==> src/rtl/slow_window_pkg.sv <==
// Shared definitions for the slow-mode request window: the state encoding
// and the SlowTimeout value that selects the sticky mode.
package slow_window_pkg;

    typedef enum logic [1:0] {
        IDLE   = 2'd0,
        ACCESS = 2'd1,
        HOLD   = 2'd2,
        STICKY = 2'd3
    } state_e;

    localparam int unsigned  CNT_W       = 4;
    localparam logic [3:0]   STICKY_CODE = 4'hF;

    function automatic logic is_holding(input state_e s);
        return (s == HOLD) || (s == STICKY);
    endfunction

endpackage

==> src/rtl/slow_prescaler.sv <==
// Down-counter that divides the clock into timeout ticks. It loads TICK_DIV-1,
// counts down while enabled, and pulses tick on the enabled clock at zero.
module slow_prescaler #(
    parameter int unsigned PRE_W    = 8,
    parameter int unsigned TICK_DIV = 16
) (
    input  logic clk,
    input  logic rst,
    input  logic load,
    input  logic en,
    output logic tick
);

    localparam logic [PRE_W-1:0] RELOAD = PRE_W'(TICK_DIV - 1);

    logic [PRE_W-1:0] pre_q, pre_d;

    // The terminal clock reloads rather than wrapping, so pre never underflows.
    always_comb begin
        pre_d = pre_q;
        tick  = en && (pre_q == '0);
        if (load) begin
            pre_d = RELOAD;
        end else if (en) begin
            pre_d = (pre_q == '0) ? RELOAD : pre_q - 1'b1;
        end
    end

    always_ff @(posedge clk or posedge rst) begin
        if (rst) begin
            pre_q <= '0;
        end else begin
            pre_q <= pre_d;
        end
    end

endmodule

==> src/rtl/slow_window.sv <==
// Requests CPU slow-down for the duration of slow-class bus accesses and for
// a programmable window afterwards, or indefinitely while SlowTimeout is F.
module slow_window
    import slow_window_pkg::*;
#(
    parameter int unsigned TICK_DIV = 16,
    parameter int unsigned PRE_W    = 8
) (
    input  logic       CLK,
    input  logic       POR,
    input  logic       BACT,
    input  logic       IACKCS,
    input  logic       VIACS,
    input  logic       IWMCS,
    input  logic       SCCCS,
    input  logic       SCSICS,
    input  logic       SndCS,
    input  logic       SlowIACK,
    input  logic       SlowVIA,
    input  logic       SlowIWM,
    input  logic       SlowSCC,
    input  logic       SlowSCSI,
    input  logic       SlowSnd,
    input  logic       SlowClockGate,
    input  logic [3:0] SlowTimeout,
    output logic       SlowReq,
    output logic       ClockGate,
    output logic       Holding
);

    state_e           state_q, state_d;
    logic [CNT_W-1:0] count_q, count_d;
    logic             slow_req_q, slow_req_d;
    logic             clock_gate_q, clock_gate_d;
    logic             holding_q, holding_d;
    logic             hit;
    logic             pre_load, pre_en, pre_tick;

    assign hit = BACT && ((IACKCS && SlowIACK) || (VIACS  && SlowVIA)  ||
                          (IWMCS  && SlowIWM)  || (SCCCS  && SlowSCC)  ||
                          (SCSICS && SlowSCSI) || (SndCS  && SlowSnd));

    // A hit during HOLD freezes the prescaler; it reloads when that access ends.
    assign pre_en   = (state_q == HOLD) && !hit;
    assign pre_load = (state_q == ACCESS) && (state_d == HOLD);

    slow_prescaler #(
        .PRE_W    (PRE_W),
        .TICK_DIV (TICK_DIV)
    ) u_pre (
        .clk  (CLK),
        .rst  (POR),
        .load (pre_load),
        .en   (pre_en),
        .tick (pre_tick)
    );

    always_comb begin
        state_d = state_q;
        count_d = count_q;
        unique case (state_q)
            IDLE: begin
                if (hit) begin
                    state_d = ACCESS;
                end else if (SlowTimeout == STICKY_CODE) begin
                    state_d = STICKY;
                end
            end
            ACCESS: begin
                if (!BACT) begin
                    if (SlowTimeout == '0) begin
                        state_d = IDLE;
                    end else if (SlowTimeout == STICKY_CODE) begin
                        state_d = STICKY;
                    end else begin
                        state_d = HOLD;
                        count_d = SlowTimeout;
                    end
                end
            end
            HOLD: begin
                if (hit) begin
                    state_d = ACCESS;
                end else if (pre_tick) begin
                    if (count_q != '0) begin
                        count_d = count_q - 1'b1;
                    end
                    if (count_q <= CNT_W'(1)) begin
                        state_d = IDLE;
                    end
                end
            end
            STICKY: begin
                if (SlowTimeout != STICKY_CODE) begin
                    state_d = hit ? ACCESS : IDLE;
                end
            end
            default: state_d = IDLE;
        endcase

        slow_req_d   = (state_d != IDLE);
        clock_gate_d = slow_req_d && SlowClockGate;
        holding_d    = is_holding(state_d);
    end

    always_ff @(posedge CLK or posedge POR) begin
        if (POR) begin
            state_q      <= IDLE;
            count_q      <= '0;
            slow_req_q   <= 1'b0;
            clock_gate_q <= 1'b0;
            holding_q    <= 1'b0;
        end else begin
            state_q      <= state_d;
            count_q      <= count_d;
            slow_req_q   <= slow_req_d;
            clock_gate_q <= clock_gate_d;
            holding_q    <= holding_d;
        end
    end

    assign SlowReq   = slow_req_q;
    assign ClockGate = clock_gate_q;
    assign Holding   = holding_q;

endmodule

==> config.mk <==
export PLATFORM = asap7
export DESIGN_NAME = slow_window
export DESIGN_NICKNAME = d
export VERILOG_FILES = /design/src/rtl/slow_window_pkg.sv /design/src/rtl/slow_prescaler.sv /design/src/rtl/slow_window.sv
export SDC_FILE = /design/constraint.sdc
export NUM_CORES = 1
export LEC_CHECK = 0
export ABC_AREA = 0
export BUFFER_PORTS_ARGS = -buffer_cell BUFx2_ASAP7_75t_R
export CAP_MARGIN = 40
export CORE_AREA = 1 1 5.9 8
export CORNER = TC
export DETAILED_ROUTE_END_ITERATION = 6
export DIE_AREA = 0 0 6.9 9
export PLACE_DENSITY = 0.78
export SLEW_MARGIN = 10
export SYNTH_ARGS = -nofsm -noshare
export SYNTH_HDL_FRONTEND = slang
export SYNTH_SLANG_ARGS = --single-unit
==> constraint.sdc <==
# times in ps, capacitances in fF
create_clock -name CLK -period 320 [get_ports CLK]
set_input_delay 32 -clock CLK [delete_from_list [all_inputs] [get_ports CLK]]
set_output_delay 32 -clock CLK [all_outputs]
set_load 1 [all_outputs]
==> results of run 1 <==
per-layer routing:
metal | vias up | wire length [um]
M3 | 58 | 177
M1 | 495 | -
M6 | 0 | 0
M5 | 0 | 14
M4 | 15 | 28
M7 | - | 0
M2 | 675 | 98
state kept, by name (all words and copies together), names as in the netlist:
name	count
Holding	1
u_pre.pre_q	8
ClockGate	1
state_q	1
SlowReq	1
count_q	4
power groups by stage:
stage / clock network [uW] / registers, uW / logic [uW]
detailed placement: 0 / 115 / 187
CTS: 28.1 / 113 / 187
global placement: 0 / 114 / 183
finish: 27.6 / 113 / 188
floorplan: 0 / 107 / 171
global route: 29.2 / 115 / 195
per-stage QoR:
stage | cell area [um^2] | setup slack (ps) | total power [uW] | std cells | hold WS (ps)
2_1_floorplan | 18.2 | 72.6 | 278 | 132 | 34.9
3_3_place_gp | 21.0 | 36.9 | 297 | 203 | 52.2
3_5_place_dp | 21.0 | 31.6 | 302 | 203 | 52.3
4_1_cts | 21.3 | 25.8 | 328 | 206 | 0.0464
5_1_grt | 21.3 | 17.6 | 340 | 207 | 16.7
6_report | 21.3 | 26.2 | 328 | 207 | 16.0
cells by family (layout without fill, tap and decap cells):
group | Yosys count | after routing | synth area share
compound gates | 33 | 33 | 0.271
xor+xnor | 6 | 6 | 0.0548
fa+ha+maj | 1 | 1 | 0.00748
buf+inv | 15 | 40 | 0.0565
flops | 16 | 16 | 0.346
other cells | 1 | 16 | 0.00249
simple gates | 45 | 45 | 0.262
layout make-up:
type                    count  area [um^2]  area share
flip-flops and latches     16         6.07       0.284
tie cells                  16        0.700      0.0328
clock buffers               3        0.219      0.0103
well taps                  50         1.46      0.0684
inverters                  12        0.583      0.0273
repair buffers             25         1.85      0.0868
multi-input cells          85         10.5       0.490
synth_stat cells (2+ instances only):
cell,instances
DFFASRHQNx1,16
INVx1,10
AND2x2,7
AND3x1,6
NAND2x1,6
AND4x1,5
AO21x1,5
OR3x1,5
XNOR2x2,5
AO32x1,4
NOR2x1,4
OR2x6,4
AO22x1,3
AOI211x1,3
AOI21x1,3
AOI22x1,3
OA21x2,3
AND5x1,2
AO211x2,2
AO31x2,2
BUFx6f,2
OA31x2,2
OR4x1,2
critical path: cells and delay by family, from the launching register on:
kind,cells,cell delay (ps)
AO/OA/AOI/OAI,2,48
buffers and inverters,1,29
flip-flops,1,96
AND/OR/NAND/NOR,2,104
path summary, 6_finish.rpt:
check	from	end	slack, ps	cells past startpoint
min in group CLK	SlowClockGate	ClockGate$_DFF_PP0_	17	3
worst max register to register	state_q[0]$_DFF_PP0_	u_pre.pre_q[0]$_DFFE_PP0P_	26	5
worst min-delay path	POR	u_pre.pre_q[5]$_DFFE_PP0P_	16	2
worst min register to register	u_pre.pre_q[7]$_DFFE_PP0P_	u_pre.pre_q[7]$_DFFE_PP0P_	60	1
worst max-delay path	state_q[0]$_DFF_PP0_	u_pre.pre_q[0]$_DFFE_PP0P_	26	5
max in group asynchronous	POR	count_q[1]$_DFFE_PP0P_	278	2
repair_timing:
item | CTS | global route
hold endpoints to repair | 0 | 1
resized for setup | 0 | 0
setup buffers | 0 | 0
hold buffers | 0 | 1
==> impl_metrics.env, run 1 <==
export IMPL_run_status="completed"
export IMPL_post_route_drc_count=0
export IMPL_finClkSkew_ps=2.91
export IMPL_fillers=191
export IMPL_count_of_warnings_emitted_by_yosys=1
export IMPL_gp_congestion=0.516
export IMPL_worst_ir_drop_vdd_v=0.00496
export IMPL_timing_final_hold_violations=0
export IMPL_synth_top_area_cell="DFFASRHQNx1"
export IMPL_route_final_wire_length_um=319
export IMPL_finalSetupTns_ps=0
export IMPL_io_buffer_count=22
export IMPL_netlist_instances=117
export IMPL_synth_area_leaders="DFFASRHQNx1 35%, XNOR2x2 4.6%, OR2x6 4.0%"
export IMPL_async_flop_share=1.00
export IMPL_avgRoutedWirePerCell_um=1.54
export IMPL_final_cell_mix="26 x BUFx2, 16 x DFFASRHQNx1, 16 x TIEHIx1, 10 x INVx1, 7 x AND2x2"
export IMPL_critPathKind="reg -> reg"
export IMPL_leakage_uw=0.0139
export IMPL_cap_violations=0
export IMPL_crit_path_start_kind="flip-flop"
export IMPL_netlist_area_leader_share=0.346
export IMPL_groute_layer_m2_usage=0.106
export IMPL_critPathMaxFanout=9
export IMPL_top_usage_layer="M3"
export IMPL_initial_utilization=0.535
export IMPL_cts_buffer_depth=2
export IMPL_area_growth_syn_to_layout_pct=21.5
export IMPL_syn_avg_cell_area_um2=0.150
export IMPL_post_route_cells_drive_above_1_share=0.389
export IMPL_global_route_overflow_total=0
export IMPL_antenna_violating_nets_post_route=0
export IMPL_cts_sinks=16
export IMPL_crit_path_cell_trace="INVx2 > AO21x1 > AO32x1 > AND4x1 > OR2x6"
export IMPL_share_comb_of_total_power=0.572
export IMPL_synth_main_ff_cell="DFFASRHQNx1"
export IMPL_synth_seq_cells=16
export IMPL_routed_via_count=1243
export IMPL_power_density_cell_area_mw_per_mm2=15400
export IMPL_fp_dieH_um=9
export IMPL_num_nets_final=179
export IMPL_cts_buffers=3
export IMPL_arrival_ps=321
export IMPL_final_design_utilization=0.650
export IMPL_dp_hpwl_um=275
export IMPL_htreeDepth=1
export IMPL_floorplan_rows=25
export IMPL_p_seq_frac=0.344
export IMPL_chipWidth_um=6.90
export IMPL_synth_seq_area_share=0.346
export IMPL_rsz0062_at_grt="no"
export IMPL_num_antenna_cells=0
export IMPL_initialDrtViolationCount=30
export IMPL_clkTransAtPathRegs_ps=27
export IMPL_number_of_global_route_vias_before_repair=1303
export IMPL_drt_first_pass_iters=3
export IMPL_critical_path_max_stage_delay_ps=96
export IMPL_timing_hold_worst_class="in -> async"
export IMPL_groute_layer_m3_usage=0.161
export IMPL_clk_insertion_delay_late_ps=43
export IMPL_viasPerCell=6.00
export IMPL_timing_fmax_mhz=3400
export IMPL_post_synth_instance_area_um2=17.6
export IMPL_fin_crit_ps=294
export IMPL_critical_path_required_ps=347
export IMPL_tritoncts_clock_tree="built"
export IMPL_measured_slew_at_the_worst_slew_check_pin_ps=135
export IMPL_netSwitchingFraction=0.400
export IMPL_setup_worst_path_end_class="flip-flop"
export IMPL_grt_pass1_wl_um=539
export IMPL_share_clk_of_total_power=0.084
export IMPL_critical_path_slowest_cell="DFFASRHQNx1"
export IMPL_synth_cell_types=36
export IMPL_design_core_area_um2=32.8
export IMPL_groute_usage_overall=0.0673
export IMPL_setup_violations_final=0
export IMPL_max_slew_margin_rel=0.579
export IMPL_gr_usage_m4=0.0282
export IMPL_cts_root_buf="BUFx2"
export IMPL_grt_start_max_net_pins=17
export IMPL_layout_cells_most_common="BUFx2"
export IMPL_internal_power_uw=197
export IMPL_net_switching_power_uw=131
export IMPL_final_period_utilization=0.918
export IMPL_pin_count=23
export IMPL_timing_max_transition_violations_final=0
export IMPL_die_area_um2=62.1
(Power assumes the default switching activity.)
==> run 2, diff against run 1 <==
--- a/config.mk
+++ b/config.mk
@@ -8,11 +8,13 @@
 export ABC_AREA = 0
 export BUFFER_PORTS_ARGS = -buffer_cell BUFx2_ASAP7_75t_R
 export CAP_MARGIN = 40
-export CORE_AREA = 1 1 5.9 8
+export CELL_PAD_IN_SITES_DETAIL_PLACEMENT = 0
+export CELL_PAD_IN_SITES_GLOBAL_PLACEMENT = 1
+export CORE_AREA = 1 1 6.4 8.7
 export CORNER = TC
 export DETAILED_ROUTE_END_ITERATION = 6
-export DIE_AREA = 0 0 6.9 9
-export PLACE_DENSITY = 0.78
+export DIE_AREA = 0 0 7.4 9.7
+export PLACE_DENSITY_LB_ADDON = 0.1
 export SLEW_MARGIN = 10
 export SYNTH_ARGS = -nofsm -noshare
 export SYNTH_HDL_FRONTEND = slang
==> run 2 against run 1 <==
- via count shrank 1.3%
- clock-buffer cell count is the same
- clock skew grew 1.6 ps
- hold slack lost 2.1 ps
- maximum frequency shrank 0.62%
- power shrank 0.38%
- design area grew 0.82%
- clock power is essentially flat
- cell count grew 2.9%
- sequential share of layout area shrank 0.23 points
- critical path depth is the same
- critical path type unchanged
- largest cell class unchanged
- highest routed layer unchanged
==> impl_metrics.env, run 2 (synthesized netlist as in run 1, its figures left out) <==
export IMPL_run_status="completed"
export IMPL_post_route_drc_count=0
export IMPL_setup_violations_final=0
export IMPL_power_density_cell_area_mw_per_mm2=15200
export IMPL_timing_fmax_mhz=3380
export IMPL_cts_root_buf="BUFx2"
export IMPL_fin_ws_ps=24.3
export IMPL_cts_sinks=16
export IMPL_setup_worst_path_end_class="flip-flop"
export IMPL_fillers=213
export IMPL_leakage_uw=0.0139
export IMPL_critPathBufInv=1
export IMPL_global_route_overflow_total=0
export IMPL_post_cts_setup_repair_buffer_count=0
export IMPL_holdBufCountCts=1
export IMPL_pin_count=23
export IMPL_number_of_global_route_vias_before_repair=1265
export IMPL_antenna_violating_nets_post_route=0
export IMPL_post_route_cells_drive_above_1_share=0.389
export IMPL_final_cells=213
export IMPL_finalSetupTns_ps=0
export IMPL_m3_length_um=176
export IMPL_worst_ir_drop_vdd_v=0.00495
export IMPL_critPathKind="reg -> reg"
export IMPL_critical_path_required_ps=347
export IMPL_critical_path_max_stage_delay_ps=97
export IMPL_clk_insertion_delay_late_ps=44
export IMPL_share_clk_of_total_power=0.085
export IMPL_floorplan_rows=28
export IMPL_timing_final_hold_violations=0
export IMPL_crit_path_cell_trace="INVx2 > AO21x1 > AO32x1 > AND4x1 > OR2x6"
export IMPL_final_cell_mix="26 x BUFx2, 16 x DFFASRHQNx1, 16 x TIEHIx1, 10 x INVx1, 7 x AND2x2"
export IMPL_viasPerCell=5.76
export IMPL_cap_violations=0
export IMPL_area_growth_syn_to_layout_pct=22.5
export IMPL_dp_cells=209
export IMPL_timing_critical_path_from="state_q[0]$_DFF_PP0_"
export IMPL_max_slew_margin_rel=0.575
export IMPL_fp_dieH_um=9.70
export IMPL_route_final_wire_length_um=318
export IMPL_final_design_utilization=0.532
export IMPL_tritoncts_clock_tree="built"
export IMPL_biggestRegsByFlops="u_pre.pre_q: 8 flops, count_q: 4 flops"
export IMPL_die_area_um2=71.8
export IMPL_routed_via_count=1227
export IMPL_critPathMaxFanout=9
export IMPL_crit_path_start_kind="flip-flop"
export IMPL_m4WireLength_um=19
export IMPL_p_seq_frac=0.346
export IMPL_htreeDepth=1
export IMPL_timing_hold_worst_class="in -> async"
export IMPL_final_period_utilization=0.924
export IMPL_num_nets_final=179
export IMPL_worst_path_dominant_cell_family="simple AND/OR/NAND/NOR gates"
export IMPL_grt_pass1_wl_um=525
export IMPL_share_comb_of_total_power=0.569
export IMPL_cts_buffers=3
export IMPL_worst_r2r_startpoint="state_q[0]$_DFF_PP0_"
export IMPL_grt_start_max_net_pins=17
export IMPL_layout_cells_most_common="BUFx2"
export IMPL_dp_worst_setup_slack_ps=32.3
export IMPL_initial_utilization=0.434
export IMPL_io_buffer_count=22
export IMPL_post_cts_resize_count=0
export IMPL_avgRoutedWirePerCell_um=1.49
export IMPL_finClkSkew_ps=4.52
export IMPL_measured_slew_at_the_worst_slew_check_pin_ps=136
export IMPL_dp_hpwl_um=268
export IMPL_netSwitchingFraction=0.398
export IMPL_cts_buffer_depth=2
export IMPL_m2_length_um=110
export IMPL_gp_congestion=0.515
export IMPL_groute_usage_overall=0.0572
export IMPL_chipWidth_um=7.40
export IMPL_largest_register_ffs=8
export IMPL_net_switching_power_uw=130
export IMPL_timing_max_transition_violations_final=0
export IMPL_rsz0062_at_grt="no"
export IMPL_internal_power_uw=197
export IMPL_initialDrtViolationCount=18
export IMPL_design_core_area_um2=40.4
export IMPL_num_antenna_cells=0
export IMPL_max_flop_register="u_pre.pre_q"
export IMPL_drt_first_pass_iters=2
export IMPL_final_hold_worst_slack_ps=13.9
export IMPL_clkTransAtPathRegs_ps=29
export IMPL_fin_crit_ps=296
export IMPL_arrival_ps=322
export IMPL_critical_path_slowest_cell="DFFASRHQNx1"
==> run 2: cell counts in the layout (fill, tap and decap cells not counted) <==
Identical to the previous run, type by type.
==> run 2: area by class of cell <==
class	count	area, um^2	share of cell area
multi-input combinational	85	10.5	0.486
timing repair buffer	25	1.85	0.0861
clock buffer	3	0.219	0.0102
sequential	16	6.07	0.282
inverter	12	0.583	0.0271
tap	56	1.63	0.0759
tie	16	0.700	0.0325
==> run 2: final timing paths <==
check	endpoint	slack [ps]	depth (start not counted)
min in group CLK	ClockGate$_DFF_PP0_	16	3
worst min-delay path	u_pre.pre_q[6]$_DFFE_PP0P_	14	2
worst min register to register	u_pre.pre_q[7]$_DFFE_PP0P_	59	1
worst max register to register	u_pre.pre_q[3]$_DFFE_PP0P_	24	5
worst max-delay path	u_pre.pre_q[3]$_DFFE_PP0P_	24	5
max in group asynchronous	count_q[2]$_DFFE_PP0P_	276	2
==> run 2: worst register-to-register path, stage delays in order, from the launching register on <==
cell and delay [ps]:
DFFASRHQNx1 97, INVx2 29, AO21x1 22, AO32x1 27, AND4x1 66, OR2x6 38
==> run 2: power by group through the flow <==
stage / clock, uW / combinational, uW / sequential [uW]
2_1_floorplan: 0 / 171 / 107
3_3_place_gp: 0 / 185 / 114
3_5_place_dp: 0 / 186 / 115
4_1_cts: 28.0 / 186 / 113
5_1_grt: 29.2 / 194 / 115
6_report: 27.7 / 186 / 113
==> run 2: stage by stage <==
step / total power, uW / instance area [um^2]
3_3_place_gp: 300 / 21.2
6_report: 327 / 21.5
5_1_grt: 339 / 21.5
3_5_place_dp: 301 / 21.2
2_1_floorplan: 278 / 18.2
4_1_cts: 328 / 21.5
==> run 2: layer usage <==
| metal | vias up | track usage | share of wire |
|---|---|---|---|
| M3 | 46 | 0.121 | 0.55 |
| M1 | 495 | - | - |
| M2 | 674 | 0.110 | 0.35 |
| M5 | 0 | 0.0236 | 0.038 |
| M7 | - | 0 | 0 |
| M6 | 0 | 0 | 0 |
| M4 | 12 | 0.0219 | 0.060 |
==> run 3, diff against run 2 <==
--- a/config.mk
+++ b/config.mk
@@ -10,10 +10,11 @@
 export CAP_MARGIN = 40
 export CELL_PAD_IN_SITES_DETAIL_PLACEMENT = 0
 export CELL_PAD_IN_SITES_GLOBAL_PLACEMENT = 1
-export CORE_AREA = 1 1 6.4 8.7
+export CORE_AREA = 1 1 6.3 8.6
 export CORNER = TC
+export CTS_BUF_LIST = BUFx8_ASAP7_75t_R
 export DETAILED_ROUTE_END_ITERATION = 6
-export DIE_AREA = 0 0 7.4 9.7
+export DIE_AREA = 0 0 7.3 9.6
 export PLACE_DENSITY_LB_ADDON = 0.1
 export SLEW_MARGIN = 10
 export SYNTH_ARGS = -nofsm -noshare
==> run 3 against run 2 <==
- clock skew decreased by 3.2 ps
- clock power increased by 83%
- hold slack got worse by 8.6 ps
- worst setup slack improved by 4.6 ps
- cell count decreased by 1.4%
- utilization increased by 3.6 points
- via count increased by 3.3%
==> impl_metrics.env, run 3 (synthesized netlist as in run 1, its figures left out) <==
export IMPL_routed_via_count=1267
export IMPL_tritoncts_clock_tree="built"
export IMPL_timing_final_hold_violations=0
export IMPL_hold_path_startpoint="SlowClockGate"
export IMPL_initialDrtViolationCount=8
export IMPL_dp_hpwl_um=270
export IMPL_groute_usage_overall=0.0649
export IMPL_placed_cell_area_um2=21.2
export IMPL_global_route_overflow_total=0
export IMPL_pin_count=23
export IMPL_min_path_cells=2
export IMPL_timing_hold_worst_class="in -> reg"
export IMPL_setup_worst_path_end_class="flip-flop"
export IMPL_cts_buffer_depth=2
export IMPL_finClkSkew_ps=1.33
export IMPL_setup_reg_to_reg_worst_slack_ps=29
export IMPL_cts_buffers=3
export IMPL_fin_crit_ps=291
export IMPL_clk_insertion_delay_late_ps=44
export IMPL_number_of_global_route_vias_before_repair=1276
export IMPL_cts_root_buf="BUFx8"
export IMPL_htreeDepth=1
export IMPL_worst_reg_to_reg_path_cell_count=5
export IMPL_timing_max_transition_violations_final=0
export IMPL_final_cell_mix="22 x BUFx2, 16 x DFFASRHQNx1, 16 x TIEHIx1, 10 x INVx1, 7 x AND2x2"
export IMPL_post_cts_setup_repair_buffer_count=0
export IMPL_clkTransAtPathRegs_ps=13
export IMPL_critPathMaxFanout=9
export IMPL_post_cts_resize_count=0
export IMPL_route_final_wire_length_um=329
export IMPL_arrival_ps=318
export IMPL_antenna_violating_nets_post_route=0
export IMPL_viasPerCell=6.03
export IMPL_max_flop_register="u_pre.pre_q"
export IMPL_measured_slew_at_the_worst_slew_check_pin_ps=137
export IMPL_biggestRegsByFlops="u_pre.pre_q: 8 flops, count_q: 4 flops"
export IMPL_largest_register_ffs=8
export IMPL_die_area_um2=70.1
export IMPL_io_buffer_count=22
export IMPL_num_nets_final=178
export IMPL_m2_length_um=112
export IMPL_avgRoutedWirePerCell_um=1.57
export IMPL_worst_ir_drop_vdd_v=0.00442
export IMPL_crit_path_cell_trace="INVx2 > AO21x1 > AO32x1 > AND4x1 > OR2x6"
export IMPL_drt_first_pass_iters=4
export IMPL_final_design_utilization=0.568
export IMPL_postLayoutCellArea_um2=21.7
export IMPL_route_top_layer_used="M5"
export IMPL_layout_cells_most_common="BUFx2"
export IMPL_cts_sinks=16
export IMPL_m3_length_um=178
export IMPL_post_route_drc_count=0
export IMPL_critical_path_max_stage_delay_ps=91
export IMPL_area_growth_syn_to_layout_pct=23.5
export IMPL_timing_fmax_mhz=3440
export IMPL_fp_dieH_um=9.60
export IMPL_num_antenna_cells=0
export IMPL_run_status="completed"
export IMPL_floorplan_rows=27
export IMPL_initial_utilization=0.460
export IMPL_rsz0062_at_grt="no"
export IMPL_grt_pass1_wl_um=562
export IMPL_cap_violations=0
export IMPL_setup_violations_final=0
export IMPL_max_slew_margin_rel=0.571
export IMPL_crit_path_start_kind="flip-flop"
export IMPL_leakage_uw=0.0143
export IMPL_power_density_cell_area_mw_per_mm2=16200
export IMPL_post_route_cells_drive_above_1_share=0.385
export IMPL_grt_start_max_net_pins=17
export IMPL_finalSetupTns_ps=0
export IMPL_min_delay_worst_endpoint="ClockGate$_DFF_PP0_"
export IMPL_holdBufCountCts=0
export IMPL_design_core_area_um2=38.2
export IMPL_critical_path_slowest_cell="DFFASRHQNx1"
export IMPL_critical_path_required_ps=347
export IMPL_reg2reg_capture_point="u_pre.pre_q[3]$_DFFE_PP0P_"
export IMPL_gp_congestion=0.516
export IMPL_m4WireLength_um=24
export IMPL_worst_r2r_startpoint="state_q[0]$_DFF_PP0_"
export IMPL_critPathKind="reg -> reg"
export IMPL_final_period_utilization=0.910
export IMPL_chipWidth_um=7.30
==> run 3: cell types whose count changed in the layout (fill, tap and decap cells not counted), sizes merged <==
cell	delta
BUF	-1
==> run 3: stage by stage <==
stage,power (uW),cells,setup slack (ps),hold slack (ps)
6_report,351,210,28.9,5.29
5_1_grt,365,210,21.8,4.55
4_1_cts,353,210,28.4,4.85
3_5_place_dp,302,207,29.3,52.7
3_3_place_gp,299,207,35.1,52.2
2_1_floorplan,278,132,72.6,34.9
==> run 3: worst max path at each step <==
stage,cells past startpoint,slack [ps],startpoint,end
after floorplan,6,73,u_pre.pre_q[0]$_DFFE_PP0P_,u_pre.pre_q[7]$_DFFE_PP0P_
after global placement,5,35,state_q[0]$_DFF_PP0_,u_pre.pre_q[1]$_DFFE_PP0P_
after detailed placement,5,29,state_q[0]$_DFF_PP0_,u_pre.pre_q[2]$_DFFE_PP0P_
after CTS,5,28,state_q[0]$_DFF_PP0_,u_pre.pre_q[3]$_DFFE_PP0P_
after global routing,5,22,state_q[0]$_DFF_PP0_,u_pre.pre_q[3]$_DFFE_PP0P_
final,5,29,state_q[0]$_DFF_PP0_,u_pre.pre_q[3]$_DFFE_PP0P_
==> run 3: layout make-up <==
cell class / instances / area (um^2)
well taps: 54 / 1.57
inverters: 12 / 0.583
flip-flops and latches: 16 / 6.07
clock buffers: 3 / 0.525
repair buffers: 24 / 1.78
tie cells: 16 / 0.700
multi-input cells: 85 / 10.5
fillers: 241 / 16.5
==> run 3: metal layers <==
metal,GRT usage,vias up
M3,0.138,57
M2,0.128,705
M1,-,493
M6,0,0
M5,0.0311,0
M4,0.0179,12
M7,0,-
==> run 3: critical path, delay by kind of cell, from the launching register on <==
family | cells | cell delay, ps
buffers and inverters | 1 | 28
AO/OA/AOI/OAI | 2 | 48
flip-flops | 1 | 91
AND/OR/NAND/NOR | 2 | 105
==> run 3: report_power, final <==
| group | switching [uW] | internal, uW |
|---|---|---|
| sequential | 24.7 | 88.5 |
| clock | 18.9 | 31.9 |
| combinational | 88.4 | 98.8 |
| total | 132 | 219 |
